File: src/rtl/lpddr2_mem_arbiter.sv
// lpddr2_mem_arbiter: round-robin N-port arbiter onto one LPDDR2 Avalon-MM port; optional read watchdog under MEM_TIMEOUT_EN.
// Latency: write req->done 3 cycles, read req->done 3 + readdatavalid latency; one transaction in flight.
// Backpressure: command held on Avalon until avl_waitrequest_n; requesters hold req until their done pulse.
module lpddr2_mem_arbiter #(
    parameter int NUM_PORTS  = 2,
    parameter int DW         = 32,
    parameter int IN_AW      = 32,
    parameter int AVL_AW     = 27,
    parameter int ADDR_SHIFT = 0,
    parameter int TIMEOUT    = 1023
) (
    input  logic                       iCLK,
    input  logic                       iRST_n,
    input  logic [NUM_PORTS-1:0]       read_req,
    input  logic [NUM_PORTS-1:0]       write_req,
    input  logic [NUM_PORTS*IN_AW-1:0] addr,
    input  logic [NUM_PORTS*DW-1:0]    inData,
    output logic [DW-1:0]              outData,
    output logic [NUM_PORTS-1:0]       done,
    output logic [NUM_PORTS-1:0]       err,
    input  logic                       local_init_done,
    input  logic                       avl_waitrequest_n,
    output logic [AVL_AW-1:0]          avl_address,
    output logic [DW-1:0]              avl_writedata,
    output logic                       avl_read,
    output logic                       avl_write,
    output logic                       avl_burstbegin,
    input  logic                       avl_readdatavalid,
    input  logic [DW-1:0]              avl_readdata,
    output logic [3:0]                 c_state
);
    localparam int PW = (NUM_PORTS > 1) ? $clog2(NUM_PORTS) : 1;

    localparam logic [3:0] S_INIT = 4'd0;
    localparam logic [3:0] S_IDLE = 4'd1;
    localparam logic [3:0] S_WR   = 4'd2;
    localparam logic [3:0] S_RD   = 4'd3;
    localparam logic [3:0] S_RDW  = 4'd4;
    localparam logic [3:0] S_DONE = 4'd5;

    logic [3:0]           r_state;
    logic [PW-1:0]        r_rr;
    logic [PW-1:0]        r_grant;
    logic [AVL_AW-1:0]    r_avl_address;
    logic [DW-1:0]        r_avl_writedata;
    logic                 r_avl_read;
    logic                 r_avl_write;
    logic                 r_avl_burstbegin;
    logic [DW-1:0]        r_outData;

    logic [NUM_PORTS-1:0] w_pend;
    logic                 w_found;
    logic [PW-1:0]        w_sel;

    function automatic logic [PW-1:0] f_wrap(input logic [PW-1:0] base, input int off);
        int s;
        s = int'(base) + off;
        if (s >= NUM_PORTS) s = s - NUM_PORTS;
        return PW'(s);
    endfunction

    // First pending port at or after the round-robin pointer.
    always_comb begin
        w_pend  = read_req | write_req;
        w_found = 1'b0;
        w_sel   = r_rr;
        for (int k = 0; k < NUM_PORTS; k++) begin
            if (!w_found && w_pend[f_wrap(r_rr, k)]) begin
                w_found = 1'b1;
                w_sel   = f_wrap(r_rr, k);
            end
        end
    end

`ifdef MEM_TIMEOUT_EN
    localparam int TW = $clog2(TIMEOUT + 1);
    logic [TW-1:0] r_to_cnt;
    logic          r_drop;
    logic          r_err;
`endif

    always_ff @(posedge iCLK or negedge iRST_n) begin
        if (!iRST_n) begin
            r_state          <= S_INIT;
            r_rr             <= '0;
            r_grant          <= '0;
            r_avl_address    <= '0;
            r_avl_writedata  <= '0;
            r_avl_read       <= 1'b0;
            r_avl_write      <= 1'b0;
            r_avl_burstbegin <= 1'b0;
            r_outData        <= '0;
`ifdef MEM_TIMEOUT_EN
            r_to_cnt         <= '0;
            r_drop           <= 1'b0;
            r_err            <= 1'b0;
`endif
        end else begin
`ifdef MEM_TIMEOUT_EN
            if (avl_readdatavalid && r_drop) r_drop <= 1'b0;
`endif
            case (r_state)
                S_INIT: if (local_init_done) r_state <= S_IDLE;
                S_IDLE: begin
                    if (w_found) begin
                        r_grant         <= w_sel;
                        r_rr            <= f_wrap(w_sel, 1);
                        r_avl_address   <= addr[w_sel*IN_AW + ADDR_SHIFT +: AVL_AW];
                        r_avl_writedata <= inData[w_sel*DW +: DW];
                        r_state         <= write_req[w_sel] ? S_WR : S_RD;
                    end
                end
                // First cycle raises the command; burstbegin never outlives it.
                S_WR, S_RD: begin
                    if (!(r_avl_write || r_avl_read)) begin
                        r_avl_write      <= (r_state == S_WR);
                        r_avl_read       <= (r_state == S_RD);
                        r_avl_burstbegin <= 1'b1;
                    end else begin
                        r_avl_burstbegin <= 1'b0;
                        if (avl_waitrequest_n) begin
                            r_avl_write <= 1'b0;
                            r_avl_read  <= 1'b0;
                            r_state     <= (r_state == S_WR) ? S_DONE : S_RDW;
`ifdef MEM_TIMEOUT_EN
                            r_to_cnt    <= '0;
`endif
                        end
                    end
                end
                S_RDW: begin
`ifdef MEM_TIMEOUT_EN
                    if (avl_readdatavalid && !r_drop) begin
                        r_outData <= avl_readdata;
                        r_state   <= S_DONE;
                    end else if (r_to_cnt == TW'(TIMEOUT - 2)) begin
                        r_outData <= DW'(32'hDEADBEEF);
                        r_err     <= 1'b1;
                        r_drop    <= 1'b1;
                        r_state   <= S_DONE;
                    end else begin
                        r_to_cnt  <= r_to_cnt + 1'b1;
                    end
`else
                    if (avl_readdatavalid) begin
                        r_outData <= avl_readdata;
                        r_state   <= S_DONE;
                    end
`endif
                end
                S_DONE: begin
                    r_state <= S_IDLE;
`ifdef MEM_TIMEOUT_EN
                    r_err   <= 1'b0;
`endif
                end
                default: r_state <= S_INIT;
            endcase
        end
    end

    always_comb begin
        done = '0;
        if (r_state == S_DONE) done[r_grant] = 1'b1;
    end

`ifdef MEM_TIMEOUT_EN
    always_comb begin
        err = '0;
        if (r_state == S_DONE && r_err) err[r_grant] = 1'b1;
    end
`else
    assign err = '0;
`endif

    assign outData        = r_outData;
    assign avl_address    = r_avl_address;
    assign avl_writedata  = r_avl_writedata;
    assign avl_read       = r_avl_read;
    assign avl_write      = r_avl_write;
    assign avl_burstbegin = r_avl_burstbegin;
    assign c_state        = r_state;
endmodule

File: config.mk
export PLATFORM = ihp-sg13g2
export DESIGN_NAME = lpddr2_mem_arbiter
export DESIGN_NICKNAME = d
export VERILOG_FILES = /design/src/rtl/lpddr2_mem_arbiter.sv
export SDC_FILE = /design/constraint.sdc
export NUM_CORES = 1
export LEC_CHECK = 0
export BUFFER_PORTS_ARGS = -buffer_cell sg13g2_buf_1
export CELL_PAD_IN_SITES_DETAIL_PLACEMENT = 0
export CELL_PAD_IN_SITES_GLOBAL_PLACEMENT = 1
export CORE_MARGIN = 24
export CORE_UTILIZATION = 40
export CTS_BUF_LIST = sg13g2_buf_2
export CTS_CLUSTER_SIZE = 4
export DETAILED_ROUTE_END_ITERATION = 6
export PLACE_DENSITY_LB_ADDON = 0.12
export SETUP_SLACK_MARGIN = 0.5
export SKIP_CTS_REPAIR_TIMING = 1
export SLEW_MARGIN = 20
export SYNTH_ARGS = -nofsm -noshare
export SYNTH_HDL_FRONTEND = slang
export SYNTH_SLANG_ARGS = --single-unit
File: constraint.sdc
create_clock -name iCLK -period 2.98 [get_ports iCLK]
set_input_delay 0.596 -clock iCLK [delete_from_list [all_inputs] [get_ports iCLK]]
set_output_delay 0.596 -clock iCLK [all_outputs]
set_load 0.05 [all_outputs]
# [After elaboration in Yosys (flattened, before gate mapping)]
# Cells that the tools add are included.
[op_classes] shifts=2 n_mul=0 add_sub_neg=5 mux=28 div=0 n_reduce_logical=10 bitwise=1 order_cmp=8 n_eq_ne=11
[ops] op="64-bit by 7-bit variable part select with 27-bit output" n=1
[ops] op="64-bit by 7-bit variable part select with 32-bit output" n=1
[ops] op="1-bit two-way mux" n=20
[ops] op="4-bit two-way mux" n=5
[ops] op="4-bit one-hot mux with 5 select lines" n=1
[ops] op="2-bit inequality test, second input constant" n=6
[ops] op="4-bit by 2-bit == test with 1-bit output, second input constant" n=2
[ops] op="4-bit by 3-bit == test with 1-bit output, second input constant" n=2
[ops] op="1-bit by 2-bit < comparator with 1-bit output, second input constant" n=4
[ops] op="2-bit AND reduction" n=3
[ops] op="5-bit AND reduction" n=1
[ops] op="1-bit by 1-bit adder with 2-bit output, second input constant" n=2
[ops] op="4-bit by 1-bit == test with 1-bit output, second input constant" n=1
[ops] op="2-bit greater-or-equal comparator, second input constant" n=2
[ops] op="4-bit zero test" n=1
[ops] op="1-bit subtractor, second input constant" n=3
[ops] op="1-bit by 2-bit greater-or-equal comparator with 1-bit output, second input constant" n=1
[ops] op="1-bit logical AND" n=2
[ops] op="2-bit two-way mux" n=1
[ops] op="2-bit bitwise OR" n=1
[ops] op="2-bit OR reduction" n=1
[ops] op="1-bit demux with 1-bit select" n=1
[ops] op="1-bit greater-or-equal comparator, second input constant" n=1
[ops] op="1-bit zero test" n=1
[ops] op="1-bit logical OR" n=1
[totals] input_bits=169 latch_bits=0 memories=0 regBits=100 ramBits=0 mem_bits_ro=0 out_inout_bits=102 wordCells=74

# [Logic depth before layout (Yosys ltp)]
# Gate-level depths: netlist of run 1.
[logic_depth] word_depth=13 mapped_depth=6 depth_no_buf=4

# [Worst setup path before layout of run 1]
# OpenSTA, ideal clock, no wires.
[synth_path] path_kind="register -> output" from="register r_state[2] (netlist: c_state[2])" to="output done[0]" setup_slack_ps=1447 path_buffers=0 stages_incl_launch_ff=4 t_arrival_ps=937 t_required_ps=2384 cell_sequence="dfrbpq_1 nor2b_2 nand2_1 nor2_1"
[synth_via] elab_chain_len=2
[synth_lines] item="from (decl)" line="41" source="logic [3:0] r_state;"
[synth_lines] item="from (signal assigned)" line="110" source="r_state <= write_req[w_sel] ? S_WR : S_RD;"
[synth_lines] item="from (signal assigned)" line="124" source="r_state <= (r_state == S_WR) ? S_DONE : S_RDW;"
[synth_lines] item="4-bit by 3-bit == test with 1-bit output" line="164" source="if (r_state == S_DONE) done[r_grant] = 1'b1;"
[synth_lines] item="2-bit two-way mux" line="164"
[synth_lines] item="to (decl)" line="19" source="output logic [NUM_PORTS-1:0] done,"
# Every way passes these cells.

# [Worst setup path in the final report of run 1]
# Same ends and word-level chain as after synthesis.

==> parameters.txt, run 1 <==
Parameter                              Value

Timing
  Worst-margin pin slew ... 0.267 ns
  Count of endpoints failing hold in the final timing report ... 0
  Relative max-transition margin ... 89.3%
  Tcrit/Tclk final ... 56.4%
  Worst setup skew after layout ... 0.0150 ns
  Pins over their fanout limit ... 1
  Count of final setup violators ... 0
  Setup repair after global routing missed its margin ... false
  Max Clk Rate ... 595 MHz
  Worst hold-check slack ... 0.313 ns
  Accumulated negative setup slack ... 0 ns
  Final max-slew violation count ... 0
  Min Tclk post-route ... 1.68 ns

Route
  DRT Metal2 WL ... 11200 um
  Total number of vias ... 4081
  Iteration count of the initial detailed-routing pass ... 4
  Per-cell via count in the routed design ... 5.36
  DRC violation total after the first TritonRoute iteration ... 138
  Routed wire length on Metal4 ... 268 um
  Wirelength per Cell ... 29.9 um
  Total length of routed Metal3 wires ... 11300 um
  Antenna Nets Post-Route ... 0
  Number of design rule violations left after detail routing ... 0
  Routed Wire Length ... 22800 um

Placement
  Half-perimeter wire length after placement ... 19600 um
  Count of buffers from port buffering ... 257
  Number of placed instances, taps included ... 732
  Gp weighted congestion ... 0.601

Flow run
  Maxcap violations ... 0

Floorplanning
  Initial Utilization ... 40.9%
  Top-level port count ... 271
  Die Outline Area ... 37900 um2
  Die Span X ... 195 um
  Floorplan Core Area ... 21000 um2
  Well tap count ... 0
  Die Ht ... 195 um
  Standard-cell rows ... 38

Critical path
  Critical path, cell by cell ... nor2b_2 -> nand2_1 -> nor2_1 -> buf_1
  CP top delay family ... simple AND/OR/NAND/NOR gates
  Data required time at the worst endpoint ... 2.38 ns
  Category of the critical setup timing path ... flop to output port
  CP Capture Type ... output port
  Cell with the largest stage delay on the worst path ... sg13g2_dfrbpq_1
  Arrival time of the worst setup path ... 1.08 ns
  Max Fanout on Critical Path ... 7
  Longest individual stage delay on the worst path ... 0.26 ns
  Count of buffer and inverter cells on the critical path ... 1
  Sort of element at the start of the critical path ... flop

CTS
  Clock insertion delay at the later pin of the skew report ... 0.34 ns
  Clock H-tree levels ... 4
  Number of buffers inserted during clock tree synthesis ... 17
  CTS Root Cell ... sg13g2_buf_2
  CTS tree ... built
  Clock buffer depth ... 2
  Register clock-pin slew on the reported worst setup and hold paths ... 0.08 ns
  CTS sink cnt ... 99

Synth
  Simple-gate share of the synthesized area ... 26.4%
  Mean instance size in the synthesized netlist ... 19.0 um2
  Xor/xnor share of the synthesized area ... 0%
  Compound-gate portion of the synthesized area ... 1.88%
  Number of synthesized register bits ... 99
  Mux contribution to synthesized area ... 6.80%
  Post-synth design cell area ... 8600 um2
  Number of cells produced by synthesis ... 452
  Syn. warnings ... 1
  Number of distinct standard cells referenced by the synthesized netlist ... 29
  Portion of the post-synthesis area used by sequential elements ... 56.4%
  Combinational family with the most area after synthesis ... simple AND/OR/NAND/NOR gates

Finish
  Share of the core filled with cells in the final layout ... 49.6%
  Number of cells in the finished layout apart from fillers ... 762
  Fraction of layout instances using a drive strength above 1 ... 6.04%
  Synth-to-Final Area Change ... 21.2%
  Most frequent cells in the layout ... sg13g2_buf_1 (310), sg13g2_nand3_1 (121), sg13g2_nand2_1 (102)
  Diode insertion count for antenna repair ... 0
  Area occupied by registers ... 4850 um2
  Number of nets in the final layout ... 920
  Multi-input logic area ... 3020 um2
  Filler Cells Inserted ... 1302
  Most frequent standard cell in the layout excluding fill and tap cells ... sg13g2_buf_1

Global routing
  Via count of the first global-routing pass ... 4488
  Overall global routing resource usage ... 7.93%
  Pin count of the biggest net entering global routing ... 17
  Wire length of the first global-routing pass ... 33500 um
  Antenna violations before repair ... 0
  Gr ovfl total ... 0

Power and ir drop
  Maximum VDD drop ... 6.04 mV
  Power density of the placed cells ... 544 nW/um2
  Static leakage ... 698 nW

Min path
  Class of the tightest hold or removal check ... flop to flop

Status
  Violated checks ... max-fanout violations
  Run status ... complete, but fails checks
[through the flow]
stage	setup slack [ns]	area (um2)	power [mW]
global route	1.15	10400	5.98
global placement	1.07	10200	5.31
CTS	1.26	10400	5.74
floorplan	1.45	8610	4.80
detailed placement	1.05	10200	5.34
finish	1.30	10400	5.67
[metal layers]
metal	vias up	GRT usage (%)	part of all wire (%)
Metal5	-	0	0
Metal2	1843	17.9	49
Metal3	34	14.1	50
Metal4	0	0	1.2
Metal1	2204	-	-
[worst min-delay path, delay by kind of cell (launching register included)]
kind / cells / cell delay (ns)
flops: 1 / 0.20
simple gates: 2 / 0.08
[synth_stat cells]
cell type,n,share of area [%]
sg13g2_nand3_1,121,13
sg13g2_nand2_1,102,8.6
sg13g2_dfrbpq_1,99,56
sg13g2_mux2_1,30,6.3
sg13g2_nand2_2,20,2.5
sg13g2_buf_2,14,1.5
sg13g2_buf_16,10,5.3
sg13g2_buf_1,8,0.68
sg13g2_a21o_1,6,0.89
sg13g2_inv_1,6,0.38
sg13g2_o21ai_1,6,0.63
sg13g2_and2_1,3,0.32
sg13g2_nand2b_1,3,0.32
sg13g2_nor2_1,3,0.25
sg13g2_a22oi_1,2,0.25
sg13g2_buf_4,2,0.34
sg13g2_mux2_2,2,0.46
sg13g2_nor2b_2,2,0.30
sg13g2_nor4_1,2,0.25
sg13g2_or2_1,2,0.21
sg13g2_a21oi_1,1,0.11
sg13g2_and2_2,1,0.13
sg13g2_and3_1,1,0.15
sg13g2_and4_2,1,0.19
sg13g2_buf_8,1,0.27
sg13g2_nor2b_1,1,0.11
sg13g2_nor3_1,1,0.11
sg13g2_or4_1,1,0.17
sg13g2_tielo,1,0.084
[registers in the layout, summed over array words and instances, names as in the netlist, 3 cells and up]
name           cells
avl_address       27
outData           32
avl_writedata     32
c_state            3
[logic make-up (layout without fill, tap and decap cells)]
group           after synthesis  after routing
mux                          32             32
flops                        99             99
simple gates                264            264
compound gates               15             15
buf+inv                      41            349
other cells                   1              3
[layout make-up]
cell class / instances / share of cell area [%]
clock inverter: 13 / 0.679
tie: 3 / 0.209
multi-input combinational: 311 / 28.9
clock buffer: 17 / 1.48
inverter: 6 / 0.313
sequential: 99 / 46.5
timing repair buffer: 313 / 21.8
[worst paths after layout]
check,to,slack [ns],from,cells past startpoint
min in group asynchronous,avl_writedata[31],0.58,iRST_n,1
max in group asynchronous,avl_writedata[24],1.72,iRST_n,4
max,done[0],1.30,c_state[2],4
min,avl_writedata[6],0.31,avl_writedata[6],2
min reg2reg,avl_writedata[6],0.31,avl_writedata[6],2
max reg2reg,avl_address[23],1.44,c_state[0],7
[power by group]
part / switching (mW) / internal [mW]
Combinational: 1.76 / 0.639
Sequential: 0.195 / 2.66
Clock: 0.287 / 0.125
Total: 2.24 / 3.42
(Power assumes the default switching activity.)
==> inputs of run 2 (changes only) <==
--- a/config.mk
+++ b/config.mk
@@ -9,7 +9,7 @@
 export CELL_PAD_IN_SITES_DETAIL_PLACEMENT = 0
 export CELL_PAD_IN_SITES_GLOBAL_PLACEMENT = 1
 export CORE_MARGIN = 24
-export CORE_UTILIZATION = 40
+export CORE_UTILIZATION = 33
 export CTS_BUF_LIST = sg13g2_buf_2
 export CTS_CLUSTER_SIZE = 4
 export DETAILED_ROUTE_END_ITERATION = 6
==> constraint.sdc (replaced) <==
create_clock -name iCLK -period 1.4 [get_ports iCLK]
set_input_delay 0.28 -clock iCLK [delete_from_list [all_inputs] [get_ports iCLK]]
set_output_delay 0.28 -clock iCLK [all_outputs]
set_load 0.05 [all_outputs]
==> run 2 against run 1 <==
Against the previous run:
- the flow still finishes with violations (max-fanout violations)
- global-route usage down 0.70 points
- sequential share of layout area down 13 points
- non-clock buffer count up 134
- setup slack worse by 1.2 ns
- largest cell class is now non-clock buffers
- power rose to 3.0 times the previous value
- flip-flop and latch count unchanged
- via count up 15%
- critical path depth down 1
- register-to-register slack worse by 1.2 ns
- combinational power rose to 4.1 times the previous value
- critical path type unchanged
==> parameters.txt, run 2 (synthesis gave the netlist of run 1 again) <==
Parameter                              Value

Status
  Run status ... complete, but fails checks
  Violated checks ... max-fanout violations

Finish
  Share of the core filled with cells in the final layout ... 57.7% (+8.1 points)
  Area occupied by registers ... 5030 um2 (+3.6%)
  Most frequent cells in the layout ... sg13g2_buf_1 (274), sg13g2_buf_8 (133), sg13g2_nand3_1 (121)
  Number of cells in the finished layout apart from fillers ... 896 (+18%)
  Multi-input logic area ... 3270 um2 (+8.4%)
  Fraction of layout instances using a drive strength above 1 ... 43.0% (+37 points)
  Number of nets in the final layout ... 1054 (+15%)
  Most frequent standard cell in the layout excluding fill and tap cells ... sg13g2_buf_1
  Diode insertion count for antenna repair ... 0 (unchanged)
  Synth-to-Final Area Change ... 71.9%
  Filler Cells Inserted ... 1350 (+3.7%)

Critical path
  Sort of element at the start of the critical path ... flop
  Max Fanout on Critical Path ... 5 (-2)
  CP Capture Type ... output port
  Worst R2R Start ... c_state[0]
  R2R setup slack ... 0.27 ns (-1.17 ns)
  Destination of the worst register-to-register timing path ... avl_address[24]
  Timing startpoint of the critical path ... c_state[2]
  Category of the critical setup timing path ... flop to output port
  Data required time at the worst endpoint ... 1.12 ns (-1.26 ns)
  Arrival time of the worst setup path ... 0.97 ns (-0.11 ns)
  Length in cells of the worst reg-to-reg path ... 7 (unchanged)

CTS
  Clock insertion delay at the later pin of the skew report ... 0.36 ns (+0.02 ns)
  Register clock-pin slew on the reported worst setup and hold paths ... 0.08 ns (about the same)
  CTS tree ... built
  Number of buffers inserted during clock tree synthesis ... 17 (unchanged)
  CTS Root Cell ... sg13g2_buf_2
  Clock buffer depth ... 2 (unchanged)
  CTS sink cnt ... 99 (unchanged)
  Clock H-tree levels ... 4 (unchanged)

Floorplanning
  Well tap count ... 0 (unchanged)
  Die Ht ... 209 um (+7.6%)
  Die Span X ... 209 um (+7.6%)
  Initial Utilization ... 33.6% (-7.3 points)
  Floorplan Core Area ... 25600 um2 (+22%)
  Top-level port count ... 271 (unchanged)
  Die Outline Area ... 43800 um2 (+16%)
  Standard-cell rows ... 42 (+11%)

Timing
  Setup repair after global routing missed its margin ... true
  Worst-margin pin slew ... 0.251 ns (-0.0164 ns)
  Relative max-transition margin ... 90.0% (+0.65 points)
  Final max-slew violation count ... 0 (unchanged)
  Min Tclk post-route ... 1.25 ns
  Max Clk Rate ... 799 MHz
  Pins over their fanout limit ... 1 (unchanged)
  Count of final setup violators ... 0 (unchanged)
  Count of endpoints failing hold in the final timing report ... 0 (unchanged)
  Tcrit/Tclk final ... 89.4%
  Worst setup skew after layout ... 0.00645 ns (-0.00855 ns)
  Accumulated negative setup slack ... 0 ns (unchanged)

Min path
  Hold-critical path depth ... 3 (+1)
  Class of the tightest hold or removal check ... input pin to flop
  Startpoint of the lowest-slack hold path ... inData[14]
  Endpoint with the worst hold slack ... avl_writedata[14]

Route
  Number of design rule violations left after detail routing ... 0 (unchanged)
  DRC violation total after the first TritonRoute iteration ... 161 (+17%)
  Routed Wire Length ... 26200 um (+15%)
  Total length of routed Metal3 wires ... 11500 um (+2.1%)
  Per-cell via count in the routed design ... 5.23 (-2.4%)
  Wirelength per Cell ... 29.2 um (-2.5%)
  Antenna Nets Post-Route ... 0 (unchanged)
  Routed wire length on Metal4 ... 202 um (-25%)
  Iteration count of the initial detailed-routing pass ... 5 (+1)
  Total number of vias ... 4685 (+15%)
  DRT Metal2 WL ... 14400 um (+28%)

Placement
  Count of buffers from port buffering ... 257 (unchanged)
  Half-perimeter wire length after placement ... 20400 um (+3.9%)
  Gp weighted congestion ... 0.585 (-2.6%)
  Number of placed instances, taps included ... 747 (+2.0%)

Global routing
  Wire length of the first global-routing pass ... 35100 um (+4.9%)
  Antenna violations before repair ... 0 (unchanged)
  Overall global routing resource usage ... 7.23% (-0.70 points)
  Gr ovfl total ... 0 (unchanged)
  Pin count of the biggest net entering global routing ... 17 (unchanged)
  Via count of the first global-routing pass ... 4687 (+4.4%)

Power and ir drop
  Net switching power ... 5.75 mW (+160%)
  Cell-internal power ... 11.5 mW (+240%)
  Relative contribution of sequential cells to total power ... 38.2% (-12 points)
  Proportion of power drawn by the clock network ... 5.1% (-2.2 points)
  Power density of the placed cells ... 1170 nW/um2 (+110%)
  Maximum VDD drop ... 18.3 mV (+200%)
  Switching portion of total power ... 33.3% (-6.3 points)
  Static leakage ... 837 nW (+20%)
  Overall power ... 17.2 mW (+200%)
  Part of the total power dissipated in combinational logic ... 56.7% (+14 points)

Flow run
  Maxcap violations ... 0 (unchanged)
-- run 2: how the worst max path moves through the flow --
stage                              endpoint  slack [ns]  depth (start not counted)
after floorplan                 outData[10]        0.35                          6
after global placement    avl_writedata[15]        0.13                          7
after detailed placement  avl_writedata[16]        0.11                          7
after CTS                           done[1]       -0.01                          3
after global routing                done[0]        0.03                          4
final                               done[1]        0.15                          3
-- run 2: area by class of cell --
type	count	area share (%)
Tie cell	3	0.147
Inverter	6	0.233
Multi-Input combinational cell	311	22.1
Timing Repair Buffer	447	42.0
Clock inverter	13	0.479
Clock buffer	17	1.04
Sequential cell	99	34.0
-- run 2: power groups by stage --
| stage | combinational [mW] | clock (mW) | sequential (mW) |
|---|---|---|---|
| CTS | 5.52 | 0.922 | 6.10 |
| finish | 9.77 | 0.882 | 6.59 |
| floorplan | 2.10 | 0 | 8.20 |
| global placement | 5.51 | 0 | 6.15 |
| global route | 10.3 | 1.03 | 6.68 |
| detailed placement | 5.52 | 0 | 6.19 |
-- run 2: through the flow --
stage | setup WS (ns) | instance area (um2) | hold WS, ns
finish | 0.149 | 14800 | 0.0872
global route | 0.0325 | 14800 | 0.0145
CTS | -0.0145 | 10800 | 0.0594
detailed placement | 0.105 | 10600 | 0.295
global placement | 0.133 | 10600 | 0.291
floorplan | 0.346 | 8790 | 0.311
-- run 2: critical path: stages, from the launching register on --
cell and delay (ns):
sg13g2_dfrbpq_2 0.23, sg13g2_nor2b_2 0.14, sg13g2_and3_2 0.16, sg13g2_buf_8 0.09
-- run 2: metal layers --
layer   part of all wire [%]  vias up  GRT usage (%)
Metal3                    44       48           12.3
Metal4                  0.77        0              0
Metal2                    55     2153           17.1
Metal5                     0        -              0
Metal1                     -     2484              -
==> inputs of run 3 (changes only) <==
--- a/config.mk
+++ b/config.mk
@@ -6,10 +6,11 @@
 export NUM_CORES = 1
 export LEC_CHECK = 0
 export BUFFER_PORTS_ARGS = -buffer_cell sg13g2_buf_1
+export CAP_MARGIN = 20
 export CELL_PAD_IN_SITES_DETAIL_PLACEMENT = 0
 export CELL_PAD_IN_SITES_GLOBAL_PLACEMENT = 1
 export CORE_MARGIN = 24
-export CORE_UTILIZATION = 33
+export CORE_UTILIZATION = 40
 export CTS_BUF_LIST = sg13g2_buf_2
 export CTS_CLUSTER_SIZE = 4
 export DETAILED_ROUTE_END_ITERATION = 6
==> constraint.sdc (replaced) <==
create_clock -name iCLK -period 1.5 [get_ports iCLK]
set_input_delay 0.3 -clock iCLK [delete_from_list [all_inputs] [get_ports iCLK]]
set_output_delay 0.3 -clock iCLK [all_outputs]
set_load 0.05 [all_outputs]
==> run 3 against run 2 <==
Against the previous run:
- the run still ends with max-fanout violations unresolved
- sequential power decreased by 6.7%
- sequential share of layout area increased by 1.1 points
- die area decreased by 14%
- clock skew increased by 0.0024 ns
- setup slack improved by 0.14 ns
- core utilization increased by 10 points
- power decreased by 9.4%
- critical path depth increased by 1
- clock power decreased by 5.1%
- critical path type unchanged
- critical endpoint is now done[0]
==> parameters.txt, run 3 (synthesis gave the netlist of run 1 again) <==
Parameter                              Value

Status
  Run status ... complete, but fails checks
  Violated checks ... max-fanout violations

CTS
  CTS Root Cell ... sg13g2_buf_2
  Clock insertion delay at the later pin of the skew report ... 0.34 ns (-0.02 ns)
  Clock H-tree levels ... 4 (unchanged)
  CTS tree ... built
  CTS sink cnt ... 99 (unchanged)
  Register clock-pin slew on the reported worst setup and hold paths ... 0.09 ns (about the same)
  Clock buffer depth ... 2 (unchanged)
  Number of buffers inserted during clock tree synthesis ... 17 (unchanged)

Floorplanning
  Floorplan Core Area ... 21000 um2 (-18%)
  Standard-cell rows ... 38 (-9.5%)
  Die Ht ... 195 um (-7.1%)
  Die Outline Area ... 37900 um2 (-14%)
  Top-level port count ... 271 (unchanged)
  Die Span X ... 195 um (-7.1%)
  Initial Utilization ... 40.9% (+7.3 points)
  Well tap count ... 0 (unchanged)

Critical path
  Length in cells of the worst reg-to-reg path ... 9 (+2)
  Category of the critical setup timing path ... flop to output port
  Data required time at the worst endpoint ... 1.20 ns (+0.08 ns)
  Arrival time of the worst setup path ... 0.91 ns (-0.06 ns)
  CP Capture Type ... output port
  Sort of element at the start of the critical path ... flop
  Max Fanout on Critical Path ... 3 (-2)

Global routing
  Overall global routing resource usage ... 8.15% (+0.91 points)
  Gr ovfl total ... 0 (unchanged)
  Pin count of the biggest net entering global routing ... 17 (unchanged)
  Via count of the first global-routing pass ... 4514 (-3.7%)
  Antenna violations before repair ... 0 (unchanged)
  Wire length of the first global-routing pass ... 34000 um (-3.1%)

Placement
  Half-perimeter wire length after placement ... 20100 um (-1.2%)
  Number of placed instances, taps included ... 744 (-0.40%)
  Count of buffers from port buffering ... 257 (unchanged)
  Gp weighted congestion ... 0.610 (+4.3%)

Route
  Per-cell via count in the routed design ... 5.32 (+1.7%)
  Total number of vias ... 4515 (-3.6%)
  Antenna Nets Post-Route ... 0 (unchanged)
  Routed Wire Length ... 25600 um (-2.0%)
  Total length of routed Metal3 wires ... 11600 um (+0.29%)
  Routed wire length on Metal4 ... 340 um (+68%)
  Iteration count of the initial detailed-routing pass ... 4 (-1)
  Wirelength per Cell ... 30.2 um (+3.5%)
  DRT Metal2 WL ... 13700 um (-4.8%)
  DRC violation total after the first TritonRoute iteration ... 167 (+3.7%)
  Number of design rule violations left after detail routing ... 0 (unchanged)

Finish
  Number of nets in the final layout ... 1007 (-4.5%)
  Most frequent standard cell in the layout excluding fill and tap cells ... sg13g2_buf_1
  Fraction of layout instances using a drive strength above 1 ... 42.8% (-0.21 points)
  Diode insertion count for antenna repair ... 0 (unchanged)
  Number of cells in the finished layout apart from fillers ... 849 (-5.2%)
  Filler Cells Inserted ... 975 (-28%)
  Multi-input logic area ... 3230 um2 (-1.1%)
  Synth-to-Final Area Change ... 66.4%
  Most frequent cells in the layout ... sg13g2_buf_1 (235), sg13g2_nand3_1 (121), sg13g2_buf_8 (118)
  Area occupied by registers ... 5020 um2 (about the same)

Timing
  Max Clk Rate ... 825 MHz
  Relative max-transition margin ... 90.7% (+0.67 points)
  Count of final setup violators ... 0 (unchanged)
  Worst hold-check slack ... 0.117 ns (+0.0303 ns)
  Tcrit/Tclk final ... 80.8%
  Accumulated negative setup slack ... 0 ns (unchanged)
  Pins over their fanout limit ... 1 (unchanged)
  Setup repair after global routing missed its margin ... true
  Worst setup skew after layout ... 0.00886 ns (+0.00241 ns)
  Min Tclk post-route ... 1.21 ns
  Final max-slew violation count ... 0 (unchanged)
  Count of endpoints failing hold in the final timing report ... 0 (unchanged)
  Worst-margin pin slew ... 0.234 ns (-0.0169 ns)

Power and ir drop
  Power density of the placed cells ... 1090 nW/um2 (-6.4%)
  Static leakage ... 583 nW (-30%)
  Maximum VDD drop ... 13.9 mV (-24%)

Min path
  Class of the tightest hold or removal check ... input pin to flop
  Hold-critical path depth ... 3 (unchanged)

Flow run
  Maxcap violations ... 0 (unchanged)
-- run 3: area by class of cell --
class,count,area share (%)
sequential,99,35.1
timing repair buffer,400,40.3
clock buffer,17,1.08
multi-input combinational,311,22.6
tie,3,0.152
clock inverter,13,0.495
inverter,6,0.228
-- run 3: metal layers --
metal   vias up  part of all wire (%)  global-route usage [%]
Metal5        -                     0                       0
Metal4        0                   1.3                   0.218
Metal3       61                    45                    14.1
Metal2     2070                    54                    18.7
Metal1     2384                     -                       -
-- run 3: stage by stage --
stage | util, % | instance area (um2) | worst slack, ns | total power [mW]
3_3_place_gp | 50.4 | 10600 | 0.217 | 10.8
3_5_place_dp | 50.4 | 10600 | 0.205 | 10.9
6_report | 68.0 | 14300 | 0.288 | 15.6
2_1_floorplan | - | 8760 | 0.446 | 9.58
4_1_cts | 51.5 | 10800 | 0.114 | 11.7
5_1_grt | 68.0 | 14300 | 0.173 | 16.3
-- run 3: power by group --
part           switching, mW  internal, mW
registers              0.646          5.51
logic                   4.03          4.61
clock network          0.588         0.248
total                   5.26          10.4
-- run 3: path summary, 6_finish.rpt --
| path | startpoint | endpoint | slack (ns) |
|---|---|---|---|
| worst max register to register | c_state[0] | avl_writedata[14] | 0.31 |
| worst min register to register | avl_address[8] | avl_address[8] | 0.32 |
| worst min-delay path | addr[20] | avl_address[20] | 0.12 |
| max in group asynchronous | iRST_n | outData[6] | 0.81 |
| worst max-delay path | c_state[2] | done[0] | 0.29 |
| min in group asynchronous | iRST_n | avl_address[22] | 0.28 |
-- run 3: worst max-delay path: stages (launching register included) --
cell and delay, ns:
sg13g2_dfrbpq_2 0.21, sg13g2_nor2b_2 0.12, sg13g2_nand2_2 0.06, sg13g2_nor2_2 0.08
sg13g2_buf_8 0.10
